The PDK used here is IHP SG13G2 with a modified .lib file: the timing, capacitance and power values were changed, while the .lef, .gds and wire RC files are unchanged. All results below are for the modified .lib, and differ from what the original PDK gives.

==> src/rtl/i2s_bram_capture.sv <==
// i2s_bram_capture: accepts signed 16-bit samples over valid/ready, queues them in a
// small FIFO and writes each one, sign-extended to 32 bits, into a shared BRAM port.
module i2s_bram_capture #(
  parameter int          NUM_WORDS  = 256,
  parameter int          FIFO_DEPTH = 4,
  parameter logic [31:0] BASE_ADDR  = 32'h0000_0000
) (
  input  logic                      clk,
  input  logic                      rst,
  output logic [31:0]               BRAM_addr,
  output logic                      BRAM_clk,
  output logic [31:0]               BRAM_din,
  input  logic [31:0]               BRAM_dout,
  output logic                      BRAM_en,
  output logic                      BRAM_rst,
  output logic [3:0]                BRAM_we,
  input  logic                      bram_grant,
  input  logic                      arm,
  input  logic                      stop,
  input  logic                      circular,
  input  logic [15:0]               sample_in,
  input  logic                      sample_valid,
  output logic                      sample_ready,
  output logic                      done,
  output logic                      wrapped,
  output logic                      overflow,
  output logic [$clog2(NUM_WORDS):0] words_written
);

  localparam int IW  = $clog2(NUM_WORDS);
  localparam int CW  = IW + 1;
  localparam int PW  = $clog2(FIFO_DEPTH);
  localparam int FCW = PW + 1;

  typedef enum logic [1:0] {
    ST_IDLE    = 2'd0,
    ST_CAPTURE = 2'd1,
    ST_DRAIN   = 2'd2,
    ST_DONE    = 2'd3
  } state_t;

  state_t          state_r;
  state_t          state_nxt_s;
  logic [15:0]     mem_r [FIFO_DEPTH];
  logic [PW-1:0]   wr_ptr_r;
  logic [PW-1:0]   rd_ptr_r;
  logic [FCW-1:0]  count_r;
  logic [IW-1:0]   index_r;
  logic            circ_r;
  logic            fifo_full_s;
  logic            fifo_empty_s;
  logic            push_s;
  logic            issue_s;
  logic            arm_s;
  logic            last_s;
  logic            flush_s;
  logic            unused_dout_s;

  function automatic logic [31:0] sext(input logic [15:0] s);
    return {{16{s[15]}}, s};
  endfunction

  function automatic logic [31:0] word_addr(input logic [IW-1:0] idx);
    return BASE_ADDR + {{(30-IW){1'b0}}, idx, 2'b00};
  endfunction

  assign BRAM_clk      = clk;
  assign unused_dout_s = ^BRAM_dout;

  assign fifo_full_s  = (count_r == FCW'(FIFO_DEPTH));
  assign fifo_empty_s = (count_r == {FCW{1'b0}});
  assign sample_ready = (state_r == ST_CAPTURE) && !fifo_full_s;
  assign push_s       = sample_valid && sample_ready;
  assign issue_s      = !fifo_empty_s && bram_grant &&
                        ((state_r == ST_CAPTURE) || (state_r == ST_DRAIN));
  assign arm_s        = arm && ((state_r == ST_IDLE) || (state_r == ST_DONE));
  assign last_s       = issue_s && (index_r == IW'(NUM_WORDS - 1));
  // A one-shot capture throws away whatever is still queued after its final word.
  assign flush_s      = arm_s || (last_s && !circ_r);

  // State register.
  always_ff @(posedge clk or negedge rst) begin
    if (!rst) begin
      state_r <= ST_IDLE;
    end else begin
      state_r <= state_nxt_s;
    end
  end

  // Next-state logic; the final one-shot write wins over a coincident stop.
  always_comb begin
    state_nxt_s = state_r;
    case (state_r)
      ST_IDLE: begin
        if (arm) state_nxt_s = ST_CAPTURE;
        else     state_nxt_s = ST_IDLE;
      end
      ST_CAPTURE: begin
        if (last_s && !circ_r) state_nxt_s = ST_DONE;
        else if (stop)         state_nxt_s = ST_DRAIN;
        else                   state_nxt_s = ST_CAPTURE;
      end
      ST_DRAIN: begin
        if (last_s && !circ_r) state_nxt_s = ST_DONE;
        else if (fifo_empty_s) state_nxt_s = ST_DONE;
        else                   state_nxt_s = ST_DRAIN;
      end
      ST_DONE: begin
        if (arm) state_nxt_s = ST_CAPTURE;
        else     state_nxt_s = ST_DONE;
      end
      default: state_nxt_s = ST_IDLE;
    endcase
  end

  // FIFO storage; contents need no reset because count_r gates every read.
  always_ff @(posedge clk) begin
    if (push_s) mem_r[wr_ptr_r] <= sample_in;
  end

  // FIFO pointers, BRAM write port, index and status flags.
  always_ff @(posedge clk or negedge rst) begin
    if (!rst) begin
      wr_ptr_r      <= {PW{1'b0}};
      rd_ptr_r      <= {PW{1'b0}};
      count_r       <= {FCW{1'b0}};
      index_r       <= {IW{1'b0}};
      circ_r        <= 1'b0;
      BRAM_addr     <= 32'h0000_0000;
      BRAM_din      <= 32'h0000_0000;
      BRAM_en       <= 1'b0;
      BRAM_we       <= 4'h0;
      BRAM_rst      <= 1'b1;
      done          <= 1'b0;
      wrapped       <= 1'b0;
      overflow      <= 1'b0;
      words_written <= {CW{1'b0}};
    end else begin
      BRAM_rst <= 1'b0;
      if (arm_s) circ_r <= circular;

      if (issue_s) begin
        BRAM_en   <= 1'b1;
        BRAM_we   <= 4'hF;
        BRAM_addr <= word_addr(index_r);
        BRAM_din  <= sext(mem_r[rd_ptr_r]);
      end else begin
        BRAM_en <= 1'b0;
        BRAM_we <= 4'h0;
      end

      if (arm_s || last_s) index_r <= {IW{1'b0}};
      else if (issue_s)    index_r <= index_r + IW'(1);

      if (arm_s)                    wrapped <= 1'b0;
      else if (last_s && circ_r)    wrapped <= 1'b1;

      if (arm_s) overflow <= 1'b0;
      else if ((state_r == ST_CAPTURE) && sample_valid && !sample_ready) overflow <= 1'b1;

      done <= (state_r == ST_DONE) && !arm_s;

      if (arm_s) words_written <= {CW{1'b0}};
      else if (issue_s && (words_written != CW'(NUM_WORDS)))
        words_written <= words_written + CW'(1);

      if (flush_s) begin
        wr_ptr_r <= {PW{1'b0}};
        rd_ptr_r <= {PW{1'b0}};
        count_r  <= {FCW{1'b0}};
      end else begin
        if (push_s)  wr_ptr_r <= wr_ptr_r + PW'(1);
        if (issue_s) rd_ptr_r <= rd_ptr_r + PW'(1);
        case ({push_s, issue_s})
          2'b10:   count_r <= count_r + FCW'(1);
          2'b01:   count_r <= count_r - FCW'(1);
          default: count_r <= count_r;
        endcase
      end
    end
  end

endmodule

==> config.mk <==
export PLATFORM = ihp-sg13g2
export DESIGN_NAME = i2s_bram_capture
export DESIGN_NICKNAME = d
export VERILOG_FILES = /design/src/rtl/i2s_bram_capture.sv
export SDC_FILE = /design/constraint.sdc
export NUM_CORES = 1
export LEC_CHECK = 0
export BUFFER_PORTS_ARGS = -buffer_cell sg13g2_buf_4
export CORE_AREA = 20 20 153 156
export DETAILED_ROUTE_END_ITERATION = 7
export DIE_AREA = 0 0 173 176
export LIB_FILES = /design/modified/sg13g2_stdcell_typ_1p20V_25C.lib
export PLACE_DENSITY = 0.87
export SETUP_SLACK_MARGIN = 0.2
export SLEW_MARGIN = 20
export SYNTH_ARGS = -nofsm -noshare
export SYNTH_HDL_FRONTEND = slang
export SYNTH_SLANG_ARGS = --single-unit
==> constraint.sdc <==
create_clock -name clk -period 1.8 [get_ports clk]
set_input_delay 0.27 -clock clk [delete_from_list [all_inputs] [get_ports clk]]
set_output_delay 0.27 -clock clk [all_outputs]
set_load 0.02 [all_outputs]
==> ihp-sg13g2_excerpts/config.mk <==
# Some lines of ihp-sg13g2/config.mk
# A value set with ?= is a default, which the design's own settings replace.
export DONT_USE_CELLS += \
sg13g2_lgcp_1 \
sg13g2_sighold \
sg13g2_slgcp_1 \
sg13g2_dfrbp_2
export IO_PLACER_V ?= Metal2
export IO_PLACER_H ?= Metal3
export MIN_ROUTING_LAYER    ?= Metal2
export MAX_ROUTING_LAYER    ?= Metal5
==> ihp-sg13g2_excerpts/tech.lef <==
# Some lines of ihp-sg13g2/lef/sg13g2_tech.lef
LAYER Metal1
  TYPE ROUTING ;
  DIRECTION HORIZONTAL ;
  PITCH 0.42 ;
  WIDTH 0.16 ;
END Metal1
LAYER Metal2
  TYPE ROUTING ;
  DIRECTION VERTICAL ;
  PITCH 0.48 ;
  WIDTH 0.20 ;
END Metal2
LAYER Metal3
  TYPE ROUTING ;
  DIRECTION HORIZONTAL ;
  PITCH 0.42 ;
  WIDTH 0.20 ;
END Metal3
LAYER Metal4
  TYPE ROUTING ;
  DIRECTION VERTICAL ;
  PITCH 0.48 ;
  WIDTH 0.20 ;
END Metal4
LAYER Metal5
  TYPE ROUTING ;
  DIRECTION HORIZONTAL ;
  PITCH 0.42 ;
  WIDTH 0.20 ;
END Metal5
# Some lines of ihp-sg13g2/lef/sg13g2_stdcell.lef
SITE CoreSite
  CLASS CORE ;
  SIZE 0.48 BY 3.78 ;
END CoreSite
==> ihp-sg13g2_excerpts/setRC.tcl <==
# Some lines of ihp-sg13g2/setRC.tcl
# Resistance in kohm and capacitance in pF, per um of wire. Final timing uses extracted values instead.
set_layer_rc -layer Metal2 -resistance 2.53519E-03 -capacitance 1.69121E-04
set_layer_rc -layer Metal3 -resistance 1.54329E-03 -capacitance 1.82832E-04
set_layer_rc -layer Metal4 -resistance 6.31424E-04 -capacitance 1.66454E-04
set_layer_rc -layer Metal5 -resistance 6.84051E-04 -capacitance 8.57431E-05
set_wire_rc -signal -resistance 2.07259E-03 -capacitance 1.73072E-04
set_wire_rc -clock -resistance 2.48603E-03 -capacitance 1.44812E-04
==> ihp-sg13g2_excerpts/modified/cells.lib <==
/* Modified .lib (not the original IHP SG13G2 values) */
/* Excerpt of the modified library that the flow read. It holds, for a selection of cell families,
   the type with the most total area after synthesis of run 1. The tables are samples, cut to their
   first index points. Other cells, attributes and tables are omitted. */
/* /design/modified/sg13g2_stdcell_typ_1p20V_25C.lib (modified) */
library (sg13g2_stdcell_typ_1p20V_25C) {
  delay_model : table_lookup;
  capacitive_load_unit (1,pf);
  leakage_power_unit : "1pW";
  time_unit : "1ns";
  voltage_unit : "1V";
  nom_voltage : 1.2;
  power_lut_template (POWER_7x7ds1) {
    variable_1 : input_transition_time;
    variable_2 : total_output_net_capacitance;
  }
  lu_table_template (TIMING_DELAY_7x7ds1) {
    variable_1 : input_net_transition;
    variable_2 : total_output_net_capacitance;
  }
  power_lut_template (passive_POWER_7x1ds1) {
    variable_1 : input_transition_time;
  }
  cell (sg13g2_a21oi_1) {
    area : 9.072;
    cell_leakage_power : 59.528;
    pin (Y) {
      direction : "output";
      function : "!((A1*A2)+B1)";
      timing () {
        related_pin : "A1";
        timing_sense : negative_unate;
        timing_type : combinational;
        cell_rise (TIMING_DELAY_7x7ds1) {
          index_1 ("0.0186, 0.0966");
          index_2 ("0.001, 0.0234, 0.039");
          values ( \
            "0.0384664, 0.146536, 0.220364", \
            "0.0595712, 0.173153, 0.247328" \
          );
        }
      }
    }
    pin (A1) {
      direction : "input";
      capacitance : 0.0036167;
      rise_capacitance : 0.0035831;
      fall_capacitance : 0.0036503;
    }
    pin (A2) {
      direction : "input";
      capacitance : 0.00365939;
      rise_capacitance : 0.00371498;
      fall_capacitance : 0.00360379;
    }
    pin (B1) {
      direction : "input";
      capacitance : 0.00345395;
      rise_capacitance : 0.00353856;
      fall_capacitance : 0.00336935;
    }
  }
  cell (sg13g2_and4_1) {
    area : 14.5152;
    cell_leakage_power : 118.489;
    pin (X) {
      direction : "output";
      function : "(A*B*C*D)";
      timing () {
        related_pin : "A";
        timing_sense : positive_unate;
        timing_type : combinational;
        cell_rise (TIMING_DELAY_7x7ds1) {
          index_1 ("0.0186, 0.0966, 0.174");
          index_2 ("0.001, 0.0234");
          values ( \
            "0.0614428, 0.106191", \
            "0.0776844, 0.122803", \
            "0.0909495, 0.136563" \
          );
        }
      }
    }
    pin (A) {
      direction : "input";
      capacitance : 0.00255935;
      rise_capacitance : 0.00254491;
      fall_capacitance : 0.00257379;
    }
    pin (B) {
      direction : "input";
      capacitance : 0.00269545;
      rise_capacitance : 0.00273268;
      fall_capacitance : 0.00265821;
    }
    pin (C) {
      direction : "input";
      capacitance : 0.00269049;
      rise_capacitance : 0.00273777;
      fall_capacitance : 0.0026432;
    }
    pin (D) {
      direction : "input";
      capacitance : 0.00269908;
      rise_capacitance : 0.00275656;
      fall_capacitance : 0.00264159;
    }
  }
  cell (sg13g2_buf_1) {
    area : 7.2576;
    cell_leakage_power : 49.6426;
    pin (X) {
      direction : "output";
      function : "A";
      timing () {
        related_pin : "A";
        timing_sense : positive_unate;
        timing_type : combinational;
        cell_rise (TIMING_DELAY_7x7ds1) {
          index_1 ("0.0186, 0.0966, 0.174");
          index_2 ("0.001, 0.0234");
          values ( \
            "0.0337966, 0.0784142", \
            "0.0564225, 0.101475", \
            "0.0705758, 0.11613" \
          );
        }
      }
      internal_power () {
        related_pin : "A";
        rise_power (POWER_7x7ds1) {
          index_1 ("0.0186, 0.0966");
          index_2 ("0.001, 0.0234, 0.039");
          values ( \
            "0.0105717, 0.0113302, 0.0113107", \
            "0.0100696, 0.0106914, 0.0108334" \
          );
        }
      }
    }
    pin (A) {
      direction : "input";
      capacitance : 0.00228602;
      rise_capacitance : 0.00231566;
      fall_capacitance : 0.00225639;
    }
  }
  cell (sg13g2_dfrbpq_1) {
    area : 48.9888;
    cell_leakage_power : 239.943;
    pin (Q) {
      direction : "output";
      function : "IQ";
      timing () {
        related_pin : "CLK";
        timing_sense : non_unate;
        timing_type : rising_edge;
        cell_rise (TIMING_DELAY_7x7ds1) {
          index_1 ("0.0186, 0.0966, 0.174");
          index_2 ("0.001, 0.0234, 0.039");
          values ( \
            "0.0969134, 0.137365, 0.164221", \
            "0.120207, 0.161015, 0.187943", \
            "0.136122, 0.176855, 0.203776" \
          );
        }
      }
    }
    pin (CLK) {
      direction : "input";
      capacitance : 0.00301895;
      rise_capacitance : 0.00323659;
      fall_capacitance : 0.00276504;
      internal_power () {
        rise_power (passive_POWER_7x1ds1) {
          index_1 ("0.0186, 0.0966, 0.174");
          values ( \
            "0.0164597, 0.0158841, 0.0159235" \
          );
        }
      }
    }
    pin (D) {
      direction : "input";
      capacitance : 0.00154739;
      rise_capacitance : 0.00153639;
      fall_capacitance : 0.00155839;
    }
    pin (RESET_B) {
      direction : "input";
      capacitance : 0.00554446;
      rise_capacitance : 0.00555528;
      fall_capacitance : 0.00553543;
    }
    ff (IQ,IQN) {
      clear : "RESET_B'";
      clocked_on : "CLK";
      next_state : "D";
    }
  }
  cell (sg13g2_inv_1) {
    area : 5.4432;
    cell_leakage_power : 51.0326;
    pin (Y) {
      direction : "output";
      function : "!(A)";
      timing () {
        related_pin : "A";
        timing_sense : negative_unate;
        timing_type : combinational;
        cell_rise (TIMING_DELAY_7x7ds1) {
          index_1 ("0.0186, 0.0966");
          index_2 ("0.001, 0.0234");
          values ( \
            "0.0160405, 0.0662196", \
            "0.0310701, 0.0993556" \
          );
        }
      }
    }
    pin (A) {
      direction : "input";
      capacitance : 0.00252336;
      rise_capacitance : 0.0025689;
      fall_capacitance : 0.00247782;
    }
  }
  cell (sg13g2_mux2_1) {
    area : 18.144;
    cell_leakage_power : 147.803;
    pin (X) {
      direction : "output";
      function : "(!S*A0)+(S*A1)";
      timing () {
        related_pin : "A0";
        timing_sense : positive_unate;
        timing_type : combinational;
        cell_rise (TIMING_DELAY_7x7ds1) {
          index_1 ("0.0186, 0.0966");
          index_2 ("0.001, 0.0234, 0.039");
          values ( \
            "0.055989, 0.106037, 0.137495", \
            "0.081157, 0.13144, 0.162967" \
          );
        }
      }
      internal_power () {
        related_pin : "S";
        rise_power (POWER_7x7ds1) {
          index_1 ("0.0186, 0.0966, 0.174");
          index_2 ("0.001, 0.0234, 0.039");
          values ( \
            "0.00980291, 0.010214, 0.0102437", \
            "0.00970426, 0.0100945, 0.0101575", \
            "0.00967057, 0.00998431, 0.0100508" \
          );
        }
      }
    }
    pin (A0) {
      direction : "input";
      capacitance : 0.00280836;
      rise_capacitance : 0.00285124;
      fall_capacitance : 0.00276546;
    }
    pin (A1) {
      direction : "input";
      capacitance : 0.00291346;
      rise_capacitance : 0.00295617;
      fall_capacitance : 0.00287074;
    }
    pin (S) {
      direction : "input";
      capacitance : 0.00510081;
      rise_capacitance : 0.00514756;
      fall_capacitance : 0.00505407;
    }
  }
  cell (sg13g2_nand2_1) {
    area : 7.2576;
    cell_leakage_power : 56.8719;
    pin (Y) {
      direction : "output";
      function : "!(A*B)";
      timing () {
        related_pin : "A";
        timing_sense : negative_unate;
        timing_type : combinational;
        cell_rise (TIMING_DELAY_7x7ds1) {
          index_1 ("0.0186, 0.0966, 0.174");
          index_2 ("0.001, 0.0234");
          values ( \
            "0.0220365, 0.0842545", \
            "0.0423944, 0.125628", \
            "0.0525539, 0.158409" \
          );
        }
      }
    }
    pin (A) {
      direction : "input";
      capacitance : 0.00308795;
      rise_capacitance : 0.00313257;
      fall_capacitance : 0.00304332;
    }
    pin (B) {
      direction : "input";
      capacitance : 0.00318659;
      rise_capacitance : 0.00331275;
      fall_capacitance : 0.00306041;
    }
  }
  cell (sg13g2_nor2_1) {
    area : 7.2576;
    cell_leakage_power : 44.7787;
    pin (Y) {
      direction : "output";
      function : "!(A+B)";
      timing () {
        related_pin : "A";
        timing_sense : negative_unate;
        timing_type : combinational;
        cell_rise (TIMING_DELAY_7x7ds1) {
          index_1 ("0.0186, 0.0966, 0.174");
          index_2 ("0.001, 0.0234");
          values ( \
            "0.0255882, 0.105479", \
            "0.0400225, 0.124464", \
            "0.0478655, 0.14103" \
          );
        }
      }
    }
    pin (A) {
      direction : "input";
      capacitance : 0.0035576;
      rise_capacitance : 0.00352425;
      fall_capacitance : 0.00359094;
    }
    pin (B) {
      direction : "input";
      capacitance : 0.0034153;
      rise_capacitance : 0.00350154;
      fall_capacitance : 0.00332905;
    }
  }
  cell (sg13g2_o21ai_1) {
    area : 9.072;
    cell_leakage_power : 48.1232;
    pin (Y) {
      direction : "output";
      function : "!((A1+A2)*B1)";
      timing () {
        related_pin : "A1";
        timing_sense : negative_unate;
        timing_type : combinational;
        cell_rise (TIMING_DELAY_7x7ds1) {
          index_1 ("0.0186, 0.0966");
          index_2 ("0.001, 0.0234, 0.039");
          values ( \
            "0.0367628, 0.122995, 0.182041", \
            "0.0524416, 0.140818, 0.20002" \
          );
        }
      }
    }
    pin (A1) {
      direction : "input";
      capacitance : 0.00438302;
      rise_capacitance : 0.00450343;
      fall_capacitance : 0.0042626;
    }
    pin (A2) {
      direction : "input";
      capacitance : 0.00434278;
      rise_capacitance : 0.0045858;
      fall_capacitance : 0.00409976;
    }
    pin (B1) {
      direction : "input";
      capacitance : 0.00417252;
      rise_capacitance : 0.00428951;
      fall_capacitance : 0.00405553;
    }
  }
  cell (sg13g2_or3_1) {
    area : 12.7008;
    cell_leakage_power : 73.1538;
    pin (X) {
      direction : "output";
      function : "(A+B+C)";
      timing () {
        related_pin : "A";
        timing_sense : positive_unate;
        timing_type : combinational;
        cell_rise (TIMING_DELAY_7x7ds1) {
          index_1 ("0.0186, 0.0966, 0.174");
          index_2 ("0.001, 0.0234, 0.039");
          values ( \
            "0.0568096, 0.116333, 0.154798", \
            "0.092789, 0.15266, 0.191089", \
            "0.11725, 0.178082, 0.216478" \
          );
        }
      }
    }
    pin (A) {
      direction : "input";
      capacitance : 0.00342438;
      rise_capacitance : 0.00343835;
      fall_capacitance : 0.00341043;
    }
    pin (B) {
      direction : "input";
      capacitance : 0.00333647;
      rise_capacitance : 0.00338498;
      fall_capacitance : 0.00328796;
    }
    pin (C) {
      direction : "input";
      capacitance : 0.00317207;
      rise_capacitance : 0.00329919;
      fall_capacitance : 0.00304495;
    }
  }
  cell (sg13g2_tiehi) {
    area : 7.2576;
    cell_leakage_power : 26.1297;
    pin (L_HI) {
      direction : "output";
      function : "1";
    }
  }
  cell (sg13g2_xnor2_1) {
    area : 14.5152;
    cell_leakage_power : 74.0115;
    pin (Y) {
      direction : "output";
      function : "!(A^B)";
      timing () {
        related_pin : "A";
        timing_sense : non_unate;
        timing_type : combinational;
        cell_rise (TIMING_DELAY_7x7ds1) {
          index_1 ("0.0186, 0.0966");
          index_2 ("0.001, 0.0234, 0.039");
          values ( \
            "0.0522203, 0.178958, 0.265293", \
            "0.0786603, 0.20984, 0.296524" \
          );
        }
      }
    }
    pin (A) {
      direction : "input";
      capacitance : 0.00550935;
      rise_capacitance : 0.00554188;
      fall_capacitance : 0.00547683;
    }
    pin (B) {
      direction : "input";
      capacitance : 0.00498654;
      rise_capacitance : 0.00500742;
      fall_capacitance : 0.00496567;
    }
  }
}
Results with the modified .lib:
== The excerpt's cells in the synthesized netlist of run 1 ==
{| class="wikitable"
|+ Instances and area
! cell type !! number !! area of all instances (um^2)
|-
| dfrbpq_1 || 120 || 5878.7
|-
| mux2_1 || 86 || 1560.4
|-
| buf_1 || 65 || 471.7
|-
| o21ai_1 || 22 || 199.6
|-
| nor2_1 || 17 || 123.4
|-
| a21oi_1 || 13 || 117.9
|-
| nand2_1 || 15 || 108.9
|-
| xnor2_1 || 6 || 87.1
|-
| or3_1 || 6 || 76.2
|-
| and4_1 || 4 || 58.1
|-
| inv_1 || 10 || 54.4
|-
| tiehi || 1 || 7.3
|-
| other types (22) || 85 || 1424.3
|-
| all cells || 450 || 10167.9
|}

Results with the modified .lib:
==> flow_metrics.py, run 1 <==
metrics = {
    "outcome": {
        "status": "finished with violations",
        "violations": "fanout limit",
    },
    "floorplanning": {
        "io_pins": 139,
        "fp.coreArea_um2": 17530,
        "die_h_um": 176,
        "rows": 35,
        "tap_cells": 0,
        "die_area_um2": 30450,
        "fp.dieW_um": 173,
        "start_util_pct": 58.01,
    },
    "route": {
        "vias_per_cell": 5.830,
        "metal3WireLength_mm": 7.286,
        "wl_per_cell_um": 28.74,
        "drt_wl_total_mm": 18.40,
        "first_iter_violations": 159,
        "drtPass1Iterations": 4,
        "wl_metal2_mm": 10.75,
        "drc": 0,
        "ant_nets": 0,
        "wl_metal4_um": 357,
        "vias": 3731,
    },
    "sta": {
        "fin_skew_ns": 0.008421,
        "worstMarginPinSlew_ns": 0.3444,
        "maxSlewHeadroom_pct": 86.26,
        "drv_fanout": 1,
        "slew_viol_final": 0,
        "setup_viol": 0,
        "setup_slack_ns": 0.3432,
        "fin_hold_ws_ns": 0.09887,
        "setup_tns_ns": 0,
        "final_hold_viol_count": 0,
        "rsz0062_at_grt": "no",
    },
    "synth": {
        "synth_comb_area_leader": "multiplexers",
        "synth-xor-area-share_pct": 1.142,
        "syn_area_per_cell_um2": 22.60,
        "ys_types": 34,
        "ys_warn_count": 1,
        "synth-simple-area-share_pct": 8.958,
        "ys_seq_area_share_pct": 57.82,
        "synth.area.mux_share_pct": 21.34,
        "synth_compound_area_share_pct": 3.783,
        "syn_inst": 450,
        "ys_ff_latch": 120,
        "ys.flop_type": "dfrbpq_1",
        "synthesis.area_um2": 10170,
    },
    "power": {
        "comb_power_share_pct": 21.9,
        "pwr-share-clk_pct": 24.4,
        "p_int_mw": 11.86,
        "ir_worst_vdd_mv": 7.003,
        "p_leak_nw": 189.1,
        "swShare_pct": 16.74,
        "p_seq_share_pct": 53.7,
        "p_per_area_nw_per_um2": 1133,
        "power.total_mw": 14.24,
        "p_switching_mw": 2.384,
    },
    "final_layout": {
        "drive_above_1_share_pct": 22.50,
        "nFillCells": 743,
        "final_cell_mix": "120 x dfrbpq_1, 116 x buf_4, 86 x mux2_1",
        "fin_util_pct": 71.71,
        "mostFrequentLayoutCell": "dfrbpq_1",
        "final_cells": 640,
        "final_area_um2": 12570,
        "area_growth_syn_to_layout_pct": 23.61,
        "nets": 690,
        "diodes": 0,
    },
    "critical_path": {
        "worstPathArrival_ns": 1.19,
        "startpoint_type": "clock port",
        "criticalPathCategory": "clk -> out",
        "cp_max_fo": 16,
        "required_ns": 1.53,
        "worst_setup_path_end_kind": "output port",
    },
    "clocking": {
        "clock_latency_ns": 0.27,
        "h-tree-depth": 5,
        "cts_tree": "built",
        "hold_buffers": 0,
        "cts_root_buf": "buf_4",
        "postCtsResizedCells": 0,
        "cts_buffers": 49,
        "cts_setup_buffers": 0,
        "clk_pin_slew_ns": 0.02,
        "clockBufferDepth": 3,
    },
    "min_path": {
        "hold_path_class": "in -> reg",
    },
    "flow_run": {
        "cap_viol_max_count": 0,
    },
    "placement": {
        "placed_area_um2": 11640,
        "pre_cts_slack_ns": 0.5596,
        "place_inst": 584,
        "gp_congestion": 0.5352,
        "io_buffer_count": 82,
        "hpwlAfterDp_mm": 13.78,
    },
    "global_route": {
        "grt_pass1_wl_mm": 29.02,
        "globalRouteOverflowTotal": 0,
        "grt_pass1_vias": 3986,
        "grtUsageTotal_pct": 8.373,
        "grt_antenna_before_repair": 0,
        "grt_max_degree": 17,
    },
}
==> worst paths after layout <==
check                           startpoint          endpoint  slack [ns]  depth (start not counted)
worst max-delay path                   clk          BRAM_clk        0.34                          4
worst min-delay path                   arm              done         0.1                          2
worst max register to register  state_r[1]  words_written[4]        0.54                          7
worst min register to register  state_r[1]              done        0.18                          2
max in group asynchronous              rst      BRAM_addr[6]        1.23                          4
min in group asynchronous              rst          BRAM_rst        0.14                          1
==> synth_stat cells (all sizes together), types with 4 or more instances <==
library cell | instances | area share [%]
o21ai | 22 | 2.0
xnor2 | 6 | 0.86
a21oi | 13 | 1.2
mux4 | 16 | 6.0
nor2 | 17 | 1.2
nor3 | 6 | 0.61
and4 | 4 | 0.57
inv | 11 | 0.61
and3 | 4 | 0.50
nand3b | 4 | 0.50
or3 | 9 | 1.2
dfrbpq | 120 | 58
buf | 74 | 6.2
nand2 | 15 | 1.1
mux2 | 86 | 15
nand4 | 8 | 0.86
nand3 | 9 | 0.80
and2 | 6 | 0.54
==> power by group through the flow <==
| stage | Clock [mW] | Sequential [mW] | Combinational (mW) |
|---|---|---|---|
| after global routing | 3.63 | 7.72 | 3.30 |
| after floorplan | 0.0286 | 7.65 | 2.08 |
| after CTS | 3.49 | 7.65 | 3.14 |
| final | 3.47 | 7.65 | 3.12 |
| after global placement | 0.0539 | 7.65 | 3.05 |
| after detailed placement | 0.0539 | 7.69 | 3.13 |
==> flip-flops by register name, summed over array words and instances, names as in the netlist <==
signal,count
state_r,2
words_written,9
wrapped,1
BRAM_rst,1
overflow,1
mem_r,64
BRAM_we,1
BRAM_addr,8
done,1
circ_r,1
BRAM_din,16
wr_ptr_r,2
rd_ptr_r,2
index_r,8
count_r,3
==> per-layer routing <==
metal / share of wire (%) / GRT usage (%) / vias up
Metal5: 0 / 0 / -
Metal4: 1.9 / 0 / 0
Metal3: 40 / 11.98 / 83
Metal2: 58 / 22.94 / 1697
Metal1: - / - / 1951
==> cells by family after synthesis <==
| logic type | count (synthesis) |
|---|---|
| flops | 120 |
| mux | 102 |
| simple gates | 93 |
| buf+inv | 85 |
| compound gates | 40 |
| xor+xnor | 8 |
| other cells | 2 |
==> worst max-delay path, stage by stage <==
cell   delay [ns]
buf_4        0.11
buf_8        0.07
buf_4        0.05
buf_4        0.05
==> area by class of cell <==
type / count / area (µm²) / area share (%)
clock buffers: 57 / 939.9 / 7.478
inverters: 11 / 61.69 / 0.4908
multi-input cells: 243 / 3582 / 28.50
flip-flops and latches: 120 / 5879 / 46.77
tie cells: 89 / 645.9 / 5.139
repair buffers: 120 / 1461 / 11.62
Note: power is estimated with default switching activity, not from simulation.
==> run 2: changes to the inputs <==
--- a/config.mk
+++ b/config.mk
@@ -6,11 +6,11 @@
 export NUM_CORES = 1
 export LEC_CHECK = 0
 export BUFFER_PORTS_ARGS = -buffer_cell sg13g2_buf_4
-export CORE_AREA = 20 20 153 156
+export CORE_AREA = 20 20 159 162
 export DETAILED_ROUTE_END_ITERATION = 7
-export DIE_AREA = 0 0 173 176
+export DIE_AREA = 0 0 179 182
 export LIB_FILES = /design/modified/sg13g2_stdcell_typ_1p20V_25C.lib
-export PLACE_DENSITY = 0.87
+export PLACE_DENSITY = 0.8
 export SETUP_SLACK_MARGIN = 0.2
 export SLEW_MARGIN = 20
 export SYNTH_ARGS = -nofsm -noshare
==> constraint.sdc (replaced) <==
create_clock -name clk -period 1.35 [get_ports clk]
set_input_delay 0.2025 -clock clk [delete_from_list [all_inputs] [get_ports clk]]
set_output_delay 0.2025 -clock clk [all_outputs]
set_load 0.02 [all_outputs]
Results with the modified .lib:
==> run 2 against run 1 <==
The flow now finishes without violations. Cell area increased by 7.9%. First-iteration DRC count increased by 6.9%. Setup slack got worse by 0.11 ns.
==> flow_metrics.py, run 2 (synthesized netlist as in run 1, its figures left out) <==
metrics = {
    "outcome": {
        "status": "completed",
    },
    "power": {
        "p_leak_nw": 214.5,
        "power.total_mw": 23.21,
        "ir_worst_vdd_mv": 14.55,
        "p_per_area_nw_per_um2": 1711,
    },
    "global_route": {
        "grt_antenna_before_repair": 0,
        "grtUsageTotal_pct": 7.919,
        "grt_pass1_wl_mm": 29.38,
        "grt_max_degree": 17,
        "grt_pass1_vias": 4073,
        "globalRouteOverflowTotal": 0,
    },
    "floorplanning": {
        "fp.coreArea_um2": 18880,
        "tap_cells": 0,
        "rows": 36,
        "start_util_pct": 53.86,
        "io_pins": 139,
        "fp.dieW_um": 179,
        "die_h_um": 182,
        "die_area_um2": 32580,
    },
    "final_layout": {
        "final_cells": 664,
        "nFillCells": 755,
        "top_register": "mem_r",
        "area_growth_syn_to_layout_pct": 33.35,
        "final_area_um2": 13560,
        "largest_reg_flops": 64,
        "nets": 714,
        "mostFrequentLayoutCell": "dfrbpq_1",
        "top_regs": "mem_r: 64 flops, BRAM_din: 16 flops, words_written: 9 flops",
        "fin_util_pct": 71.83,
        "final_cell_mix": "120 x dfrbpq_1, 86 x mux2_1, 84 x buf_4",
        "drive_above_1_share_pct": 22.89,
        "diodes": 0,
    },
    "placement": {
        "pre_cts_slack_ns": 0.2589,
        "io_buffer_count": 82,
        "gp_congestion": 0.5589,
        "hpwlAfterDp_mm": 13.46,
        "placed_area_um2": 11680,
        "place_inst": 587,
    },
    "route": {
        "first_iter_violations": 170,
        "wl_per_cell_um": 28.46,
        "ant_nets": 0,
        "vias_per_cell": 5.801,
        "drtPass1Iterations": 4,
        "wl_metal4_um": 462,
        "wl_metal2_mm": 10.70,
        "metal3WireLength_mm": 7.731,
        "vias": 3852,
        "drt_wl_total_mm": 18.90,
        "drc": 0,
    },
    "sta": {
        "setup_tns_ns": 0,
        "fin_hold_ws_ns": 0.06414,
        "drv_fanout": 0,
        "maxSlewHeadroom_pct": 88.77,
        "fin_skew_ns": 0.2391,
        "final_hold_viol_count": 0,
        "setup_viol": 0,
        "setup_slack_ns": 0.2380,
        "slew_viol_final": 0,
        "worstMarginPinSlew_ns": 0.2817,
        "rsz0062_at_grt": "no",
    },
    "clocking": {
        "clk_pin_slew_ns": 0.02,
        "cts_tree": "built",
        "clock_latency_ns": 0.41,
        "cts_root_buf": "buf_8",
        "clockBufferDepth": 3,
        "cts_buffers": 49,
        "h-tree-depth": 5,
    },
    "critical_path": {
        "criticalPathCategory": "clk -> out",
        "startpoint_type": "clock port",
        "worst_setup_path_end_kind": "output port",
        "crit_start": "clk",
        "max_stage_delay_ns": 0.05,
        "required_ns": 1.15,
        "rr_startpoint": "state_r[1]",
        "cp_max_fo": 8,
        "rrSetupSlack_ns": 0.34,
        "cp_cell_sequence": "buf_16 -> buf_8 -> buf_16 -> buf_8 -> buf_4",
        "r2r-end": "count_r[1]",
        "crit_slowest_cell": "buf_8",
        "worstPathArrival_ns": 0.91,
        "reg2reg_depth": 5,
    },
    "min_path": {
        "hold_path_class": "in -> async",
    },
    "flow_run": {
        "cap_viol_max_count": 0,
    },
}
==> run 2: changes by cell type in the layout (fill, tap and decap cells not counted), moves of 3 or more <==
cell,previous run,this run
buf_2,7,10
buf_16,0,17
buf_1,38,46
buf_4,116,84
buf_8,16,35
dlygate4sd3_1,0,9
==> run 2: repair_timing <==
item,4_1_cts,5_1_grt
gates resized for setup,1,1
pin swaps,0,1
setup buffers,0,12
hold endpoints to repair,0,29
endpoints found under the setup margin,1,11
hold buffers,0,9
==> run 2: critical path: cells and delay by family <==
family,cells,cell delay (ns)
buffers and inverters,5,0.22
==> run 2: worst max path at each step <==
stage / to / slack (ns) / cells past startpoint
after floorplan: words_written[8] / 0.40 / 6
after global placement: mem_r[3][13] / 0.26 / 6
after global routing: BRAM_clk / 0.21 / 5
final: BRAM_clk / 0.24 / 5
after detailed placement: mem_r[3][13] / 0.26 / 6
after CTS: BRAM_clk / 0.23 / 4
==> run 2: final cells by class <==
type                    count  area (µm²)  area share, %
repair buffers            133        1649          12.16
inverters                  11       61.69         0.4550
tie cells                  89       645.9          4.764
multi-input cells         243        3585          26.44
flip-flops and latches    120        5879          43.36
clock buffers              68        1738          12.82
==> run 2: where the power goes <==
part	switching [mW]	internal [mW]
Clock	1.49	7.29
Combinational	1.53	2.69
Sequential	0.518	9.68
==> run 2: routing by layer <==
metal	GRT usage (%)	part of all wire, %	vias up
Metal3	11.60	41	73
Metal1	-	-	2004
Metal4	0.08171	2.4	0
Metal5	0	0	-
Metal2	20.95	57	1775
==> run 3: changes to the inputs <==
--- a/config.mk
+++ b/config.mk
@@ -6,11 +6,11 @@
 export NUM_CORES = 1
 export LEC_CHECK = 0
 export BUFFER_PORTS_ARGS = -buffer_cell sg13g2_buf_4
-export CORE_AREA = 20 20 159 162
+export CORE_AREA = 20 20 166 169
 export DETAILED_ROUTE_END_ITERATION = 7
-export DIE_AREA = 0 0 179 182
+export DIE_AREA = 0 0 186 189
 export LIB_FILES = /design/modified/sg13g2_stdcell_typ_1p20V_25C.lib
-export PLACE_DENSITY = 0.8
+export PLACE_DENSITY = 0.77
 export SETUP_SLACK_MARGIN = 0.2
 export SLEW_MARGIN = 20
 export SYNTH_ARGS = -nofsm -noshare
==> constraint.sdc (replaced) <==
create_clock -name clk -period 1 [get_ports clk]
set_input_delay 0.15 -clock clk [delete_from_list [all_inputs] [get_ports clk]]
set_output_delay 0.15 -clock clk [all_outputs]
set_load 0.02 [all_outputs]
Results with the modified .lib:
==> run 3 against run 2 <==
First-iteration DRC count is 12% lower. Routed wire length up 2.7%. Core utilization decreased by 4.0 points. Via count rose by 2.3%. Critical path type unchanged.
==> flow_metrics.py, run 3 (synthesized netlist as in run 1, its figures left out) <==
metrics = {
    "sta": {
        "final_hold_viol_count": 0,
        "worstMarginPinSlew_ns": 0.2055,
        "rsz0062_at_grt": "yes",
        "setup_tns_ns": 0,
        "fin_hold_ws_ns": 0.001009,
        "maxSlewHeadroom_pct": 91.81,
        "fin_skew_ns": 0.3228,
        "drv_fanout": 0,
        "setup_viol": 0,
        "slew_viol_final": 0,
    },
    "clocking": {
        "clockBufferDepth": 3,
        "h-tree-depth": 5,
        "clk_pin_slew_ns": 0.02,
        "clock_latency_ns": 0.45,
        "cts_tree": "built",
        "cts_buffers": 49,
        "cts_root_buf": "buf_8",
    },
    "final_layout": {
        "top_regs": "mem_r: 64 flops, BRAM_din: 16 flops, words_written: 9 flops",
        "mostFrequentLayoutCell": "dfrbpq_1",
        "largest_reg_flops": 64,
        "ff_latch_area_um2": 5910,
        "drive_above_1_share_pct": 28.41,
        "nets": 753,
        "nFillCells": 885,
        "multi_input_area_um2": 3627,
        "top_register": "mem_r",
        "final_cell_mix": "103 x dfrbpq_1, 86 x mux2_1, 83 x buf_4",
        "area_growth_syn_to_layout_pct": 39.33,
        "diodes": 0,
    },
    "route": {
        "first_iter_violations": 149,
        "drt_wl_total_mm": 19.41,
        "ant_nets": 0,
        "wl_per_cell_um": 27.57,
        "drc": 0,
        "vias": 3942,
        "vias_per_cell": 5.599,
        "drtPass1Iterations": 4,
    },
    "placement": {
        "gp_congestion": 0.5046,
        "hpwlAfterDp_mm": 13.77,
        "io_buffer_count": 82,
    },
    "floorplanning": {
        "die_area_um2": 35150,
        "rows": 38,
        "fp.coreArea_um2": 20890,
        "start_util_pct": 48.67,
        "die_h_um": 189,
        "tap_cells": 0,
        "fp.dieW_um": 186,
        "io_pins": 139,
    },
    "critical_path": {
        "criticalPathCategory": "clk -> out",
        "required_ns": 0.85,
        "worst_setup_path_end_kind": "output port",
        "startpoint_type": "clock port",
        "cp_max_fo": 6,
        "worstPathArrival_ns": 0.68,
    },
    "global_route": {
        "grt_pass1_vias": 4121,
        "grtUsageTotal_pct": 7.366,
        "grt_pass1_wl_mm": 29.24,
        "grt_antenna_before_repair": 0,
        "grt_max_degree": 9,
        "globalRouteOverflowTotal": 0,
    },
    "power": {
        "p_leak_nw": 258.5,
        "p_per_area_nw_per_um2": 2275,
        "ir_worst_vdd_mv": 30.15,
    },
    "min_path": {
        "hold_path_class": "reg -> reg",
    },
    "flow_run": {
        "cap_viol_max_count": 0,
    },
    "outcome": {
        "status": "completed",
    },
}
-- run 3: cell types whose count changed in the layout (fill, tap and decap cells not counted), sizes merged --
cell         change
buf             +36
dlygate4sd3      +4
-- run 3: critical path, cell delays in order --
cell,delay (ns)
buf_16,0.05
buf_16,0.05
buf_16,0.04
buf_16,0.04
-- run 3: layout make-up --
cell class,count,share of cell area (%)
tie,89,4.559
sequential,120,41.71
timing repair buffer,177,15.54
clock buffer,64,12.08
multi-input combinational,243,25.60
inverter,11,0.5123
-- run 3: power breakdown --
group,switching (mW),internal (mW),total (mW)
clock,2.04,9.72,11.8
combinational,2.14,4.45,6.59
sequential,0.731,13.1,13.9
-- run 3: per-layer routing --
layer | routed length [µm] | vias to the layer above | global-route usage, %
Metal5 | 0 | - | 0
Metal1 | - | 2086 | -
Metal2 | 10790 | 1772 | 18.84
Metal3 | 8093 | 84 | 11.29
Metal4 | 522 | 0 | 0.07530
-- run 3: final timing paths --
check | from | slack [ns] | depth (start not counted) | to
max reg2reg | index_r[2] | 0.22 | 6 | count_r[1]
min | rd_ptr_r[1] | 0.001 | 2 | BRAM_din[9]
min reg2reg | rd_ptr_r[1] | 0.001 | 2 | BRAM_din[9]
min in group asynchronous | rst | 0.01 | 2 | BRAM_din[8]
max | clk | 0.17 | 4 | BRAM_clk
max in group asynchronous | rst | 0.57 | 3 | wr_ptr_r[1]
-- run 3: metrics by stage --
step / area [µm²] / setup slack, ns / std cells / power [mW] / util [%]
final: 14170 / 0.1658 / 704 / 32.23 / 67.81
after global routing: 14170 / 0.1462 / 704 / 33.06 / 67.81
after CTS: 13800 / 0.1507 / 679 / 31.66 / 66.08
after detailed placement: 11780 / 0.04292 / 590 / 19.77 / 56.39
after global placement: 11780 / 0.05957 / 590 / 19.60 / 56.39
after floorplan: 10920 / 0.1029 / 537 / 17.75 / -
-- run 3: what timing repair did --
item	4_1_cts	5_1_grt
pin swaps	5	13
gates cloned	0	0
setup buffers	19	25
hold endpoints to repair	48	0
resized for setup	11	40
setup endpoints to repair	113	36
hold buffers	13	0
